**src/rtl/pipe_pkg.sv**
```systemverilog
// Shared pipeline-register types and control-vector bit positions
// (the bit positions are shared with main_decoder).
package pipe_pkg;

  localparam int STALL_CNT_W = 32;
  localparam int PIPE_DATA_W = 128;
  localparam int PIPE_CTRL_W = 48;

  localparam int CTRL_REG_WEN    = 0;
  localparam int CTRL_MEM_REN    = 1;
  localparam int CTRL_MEM_WEN    = 2;
  localparam int CTRL_RI         = 3;
  localparam int CTRL_BREAK      = 4;
  localparam int CTRL_SYSCALL    = 5;
  localparam int CTRL_ERET       = 6;
  localparam int CTRL_TLB_REFILL = 7;
  localparam int CTRL_TLB_INVAL  = 8;
  localparam int CTRL_TLB_MOD    = 9;

  typedef struct packed {
    logic [PIPE_DATA_W-1:0] data;
    logic [PIPE_CTRL_W-1:0] ctrl;
  } pipe_entry_t;

endpackage

```
**src/rtl/pipe_skid_buf.sv**
```systemverilog
// Single-entry skid holding register with valid bit; clear beats load beats drain.
module pipe_skid_buf #(
  parameter int W = 8
) (
  input  logic         clk,
  input  logic         rst,
  input  logic         i_load,
  input  logic         i_drain,
  input  logic         i_clear,
  input  logic [W-1:0] i_d,
  output logic         o_valid,
  output logic [W-1:0] o_d
);

  logic         r_valid;
  logic [W-1:0] r_d;

  always_ff @(posedge clk or posedge rst) begin
    if (rst) begin
      r_valid <= 1'b0;
      r_d     <= '0;
    end else if (i_clear) begin
      r_valid <= 1'b0;
    end else if (i_load) begin
      r_valid <= 1'b1;
      r_d     <= i_d;
    end else if (i_drain) begin
      r_valid <= 1'b0;
    end
  end

  assign o_valid = r_valid;
  assign o_d     = r_d;

endmodule

```
**src/rtl/pipe_stage_reg.sv**
```systemverilog
// Elastic pipeline stage register with stall/flush and back-pressure counter.
// Define PIPE_SKID_EN for a one-entry skid buffer and a registered in_ready.
module pipe_stage_reg
  import pipe_pkg::*;
#(
  parameter int DATA_W     = PIPE_DATA_W,
  parameter int CTRL_W     = PIPE_CTRL_W,
  parameter bit CLEAR_DATA = 1'b0,
  parameter int CNT_W      = STALL_CNT_W
) (
  input  logic              clk,
  input  logic              rst,
  input  logic              in_valid,
  output logic              in_ready,
  input  logic [DATA_W-1:0] in_data,
  input  logic [CTRL_W-1:0] in_ctrl,
  output logic              out_valid,
  input  logic              out_ready,
  output logic [DATA_W-1:0] out_data,
  output logic [CTRL_W-1:0] out_ctrl,
  input  logic              stall,
  input  logic              flush,
  output logic [CNT_W-1:0]  stall_cnt
);

  localparam int EW = DATA_W + CTRL_W;

  typedef struct packed {
    logic [DATA_W-1:0] data;
    logic [CTRL_W-1:0] ctrl;
  } entry_t;

  entry_t           w_in, w_skid, r_main;
  logic             r_out_valid;
  logic [CNT_W-1:0] r_cnt;
  logic             w_acc, w_fire, w_ld, w_skid_vld, w_cnt_inc;

  assign w_in   = '{data: in_data, ctrl: in_ctrl};
  assign w_fire = r_out_valid & out_ready & ~stall;
  assign w_ld   = ~r_out_valid | w_fire;
  assign w_acc  = in_valid & in_ready;

`ifdef PIPE_SKID_EN
  // Skid only catches an accepted entry the main register cannot take this edge.
  pipe_skid_buf #(.W(EW)) u_skid (
    .clk     (clk),
    .rst     (rst),
    .i_load  (w_acc & ~w_ld & ~flush),
    .i_drain (w_fire),
    .i_clear (flush),
    .i_d     (w_in),
    .o_valid (w_skid_vld),
    .o_d     (w_skid)
  );
  assign in_ready = ~w_skid_vld;
`else
  assign w_skid_vld = 1'b0;
  assign w_skid     = '0;
  assign in_ready   = w_ld;
`endif

  always_ff @(posedge clk or posedge rst) begin
    if (rst) begin
      r_out_valid <= 1'b0;
      r_main      <= '0;
    end else if (flush) begin
      r_out_valid <= 1'b0;
      r_main.ctrl <= '0;
      if (CLEAR_DATA) r_main.data <= '0;
    end else if (w_ld) begin
      // Skid holds the older entry, so it always goes first.
      if (w_skid_vld) begin
        r_out_valid <= 1'b1;
        r_main      <= w_skid;
      end else if (w_acc) begin
        r_out_valid <= 1'b1;
        r_main      <= w_in;
      end else begin
        r_out_valid <= 1'b0;
      end
    end
  end

  assign w_cnt_inc = r_out_valid & ~w_fire & ~flush;

  always_ff @(posedge clk or posedge rst) begin
    if (rst)                        r_cnt <= '0;
    else if (w_cnt_inc && ~&r_cnt)  r_cnt <= r_cnt + CNT_W'(1);
  end

  assign out_valid = r_out_valid;
  assign out_data  = r_main.data;
  assign out_ctrl  = r_main.ctrl;
  assign stall_cnt = r_cnt;

endmodule

```
**config.mk**
```make
export PLATFORM = ihp-sg13g2
export DESIGN_NAME = pipe_stage_reg
export DESIGN_NICKNAME = d
export VERILOG_FILES = /design/src/rtl/pipe_pkg.sv /design/src/rtl/pipe_skid_buf.sv /design/src/rtl/pipe_stage_reg.sv
export SDC_FILE = /design/constraint.sdc
export NUM_CORES = 1
export LEC_CHECK = 0
export ABC_AREA = 1
export BUFFER_PORTS_ARGS = -buffer_cell sg13g2_buf_1
export CAP_MARGIN = 15
export CORE_ASPECT_RATIO = 0.75
export CORE_MARGIN = 20
export CORE_UTILIZATION = 53
export DETAILED_ROUTE_END_ITERATION = 16
export HOLD_SLACK_MARGIN = 0.06
export PLACE_DENSITY = 0.95
export SLEW_MARGIN = 20
export SYNTH_ARGS = -nofsm -noshare
export SYNTH_HDL_FRONTEND = slang
export SYNTH_HIERARCHICAL = 1
export SYNTH_SLANG_ARGS = --single-unit
```
**constraint.sdc**
```tcl
create_clock -name clk -period 10.55 [get_ports clk]
set_input_delay 2.11 -clock clk [delete_from_list [all_inputs] [get_ports clk]]
set_output_delay 2.11 -clock clk [all_outputs]
set_load 0.1 [all_outputs]
```
# [Yosys cells after proc, flatten, opt, wreduce, memory -nomap -nowiden]
# Cells that the tools add are included.
[totals] reg_bits=209 inputBits=182 out_inout_bits=210 elab_cells=28
[classes] n_addsub=1 mux=6 bitwise=10 reduce_logical=7
[op_table] operator="two-way mux 176 bit" count=1
[op_table] operator="two-way mux 48 bit" count=2
[op_table] operator="adder 32 x 1 -> 32 bit, second input constant" count=1
[op_table] operator="AND reduction 32 bit" count=1
[op_table] operator="AND 1 bit" count=5
[op_table] operator="NOT 1 bit" count=4
[op_table] operator="AND reduction 2 bit" count=2
[op_table] operator="nonzero test 2 bit" count=2
[op_table] operator="two-way mux 1 bit" count=3
[op_table] operator="logical AND 1 bit" count=1
[op_table] operator="zero test 1 bit" count=1
[op_table] operator="bitwise OR 1 bit" count=1

# [Logic depth before layout (Yosys ltp)]
[depth] ltp_word=7 ltp_mapped=18 ltp_nobuf=15

# [Worst setup path before layout]
# Ideal clock, no wire load.
[synth_path] path_kind="input -> output" startpoint="in out_ready" endpoint="out in_ready" arrival_time_ps=2950 setup_slack_ps=5490 path_stages=2 n_path_buf=0 cell_sequence="inv_1 > o21ai_1"
[synth_between] elab_chain_cells=3
[synth_lines] element="start: declaration" line_no="pipe_stage_reg.sv:18" source="input logic out_ready,"
[synth_lines] element="AND 1 bit (2 in a row)" line_no="pipe_stage_reg.sv:39" source="assign w_fire = r_out_valid & out_ready & ~stall;"
[synth_lines] element="bitwise OR 1 bit" line_no="pipe_stage_reg.sv:40" source="assign w_ld = ~r_out_valid | w_fire;"
[synth_lines] element="end: declaration" line_no="pipe_stage_reg.sv:14" source="output logic in_ready,"
# No other way between the ends.

# [Worst setup path in the final report]
# Ends and elaborated chain as after synthesis.

==> impl_metrics.tcl <==
set metrics [dict create \
    status "finished, final reports clean" \
    grt_pass1_vias 7058 \
    drv_fanout 0 \
    crit_type "input port to output pin" \
    powerDensity_nw_per_um2 123 \
    grt_antenna_before_repair 0 \
    worstPathArrival_ps 2790 \
    ios 392 \
    final_cell_area_sq_um 20100 \
    peakVddDrop_mv 1.68 \
    wl_metal3_mm 18.3 \
    clockRootBuffer "buf_8" \
    first_pass_iters 4 \
    avgViaCountPerCell 5.86 \
    wl_metal4_um 812 \
    syn_to_final_growth_pct 28.6 \
    diodes 0 \
    fillCellCount 1147 \
    hold_viol 0 \
    ys_warn_count 3 \
    num_rows 38 \
    leakagePower_nw 684 \
    synthFlopType "dfrbpq_1" \
    hold_buffers 0 \
    cp_max_fo 4 \
    die_y_um 189 \
    rsz0062_at_grt "false" \
    fin_crit_ps 4900 \
    cts_max_level 2 \
    tightest_slew_ps 485 \
    cts.repair.resized 0 \
    fin_tns_setup_ps 0 \
    grt_use_total 0.116 \
    insertion_delay_ps 300 \
    globalplace.congestion 0.661 \
    nets 1336 \
    drtIter0Drc 462 \
    setup_viol 0 \
    relSlewSlack 0.807 \
    finalWirelength_mm 40.9 \
    ys_ff_latch 209 \
    post-cts-setup-buffers 0 \
    fin_crit_sh 0.465 \
    grt_overflow_total 0 \
    synth_cell_types 24 \
    syn_area_sq_um 15600 \
    grt_max_degree 9 \
    wl_metal2_mm 21.8 \
    cp-start-kind "input port" \
    clock_skew_ps 8.14 \
    critPathRequiredTime_ps 8440 \
    grt_pass1_wl_mm 59.7 \
    nWellTaps 0 \
    drc 0 \
    synthesis.nets 867 \
    r2r_slack_ps 7030 \
    initial_core_util 0.550 \
    avgSynthCellArea_sq_um 22.8 \
    clk_transition_reported_paths_ps 30 \
    place_hpwl_mm 32.8 \
    placedInstanceArea_sq_um 18700 \
    slew_viol_final 0 \
    dieWidth_um 238 \
    endpoint_kind "output pin" \
    antenna_left 0 \
    clk_path_buf_depth 3 \
    cts_made_buffers 32 \
    cts_tree "done" \
    fmax_ghz 0.204 \
    dr_total_vias 6771 \
    routedWlPerCell_um 35.4 \
    cap_viol_max_count 0 \
    cts.sinks 209 \
    hold_path.class "flip-flop to flip-flop" \
    core_sq_um 28400 \
    ys_seq_area_frac 0.655 \
    fp.dieArea_sq_um 45000 \
    layout-drive-gt1-share 0.0606 \
    netlist_instances 685 \
    portBuffers 391 \
]
## routing by layer
| metal | track usage | up-vias | share of wire |
|---|---|---|---|
| Metal1 | - | 3357 | - |
| Metal2 | 0.292 | 3258 | 0.53 |
| Metal3 | 0.184 | 154 | 0.45 |
| Metal4 | 0.00116 | 2 | 0.020 |
| Metal5 | 0 | - | 0.000073 |
## worst max-delay path: stages
cell and delay [ps]:
buf_1 50, inv_1 30, o21ai_1 190, buf_1 400
## registers in the layout, summed over array words and instances (netlist names)
| name | cells |
|---|---|
| out_ctrl | 48 |
| out_data | 128 |
| out_valid | 1 |
| stall_cnt | 32 |
## area by class of cell
| class | count | area [sq um] | area share |
|---|---|---|---|
| clock inverters | 1 | 5.44 | 0.000271 |
| repair buffers | 465 | 3370 | 0.168 |
| inverters | 72 | 421 | 0.0209 |
| flip-flops and latches | 209 | 10200 | 0.510 |
| multi-input cells | 374 | 4620 | 0.230 |
| clock buffers | 34 | 1430 | 0.0713 |
## through the flow
stage	worst slack, ps	cells	util	total power, mW	hold slack (ps)
after global placement	5680	1120	0.657	1.81	281
after detailed placement	5670	1120	0.657	1.82	286
after global routing	5640	1155	0.707	2.53	313
after floorplan	4690	685	-	1.72	544
after CTS	5670	1155	0.707	2.48	293
final	5650	1155	0.707	2.48	291
## cell usage after synthesis (all sizes together) (6+ instances only)
cell type  instances  area [sq um]
a21oi              6          54.4
buf               30           347
dfrbpq           209         10200
inv               72           421
mux2             128          2320
nand2            116           947
nand3              7          63.5
nand4              6          65.3
nor2               9          68.9
nor2b              6          54.4
nor3              14           163
o21ai             50           454
xnor2             20           290
## layout by cell type, fill, tap and decap left out
cell,instances
o21ai_1,50
nor4_1,1
nand2_2,29
nand2b_1,4
dfrbpq_1,209
inv_1,72
nor3_1,9
nand3_1,7
a21oi_1,6
buf_16,29
nor2b_1,6
buf_1,465
nor2_1,8
nand4_1,6
xnor2_1,20
inv_16,1
buf_8,5
and2_1,2
nand2_1,87
nor3_2,5
xor2_1,4
and3_1,1
nor2_2,1
mux2_1,128
## power breakdown
group | internal (mW) | switching (mW)
clock | 0.432 | 0.227
sequential | 1.20 | 0.0427
combinational | 0.103 | 0.472
## kinds of logic after synthesis
logic type | Yosys count | share of synthesized area
XOR/XNOR | 24 | 0.0223
AO/OA/AOI/OAI | 56 | 0.0325
flip-flops | 209 | 0.655
buffers and inverters | 102 | 0.0491
AND/OR/NAND/NOR | 166 | 0.0922
multiplexers | 128 | 0.149
## final timing paths
path	startpoint	to	depth (start not counted)
setup / recovery	out_ready	in_ready	4
hold reg to reg	stall_cnt[29]	stall_cnt[29]	1
min in group asynchronous	rst	out_data[52]	2
max in group asynchronous	rst	out_data[2]	8
hold / removal	stall_cnt[29]	stall_cnt[29]	1
setup reg to reg	stall_cnt[2]	stall_cnt[22]	16
No activity file was read; power rests on OpenSTA's default activity.
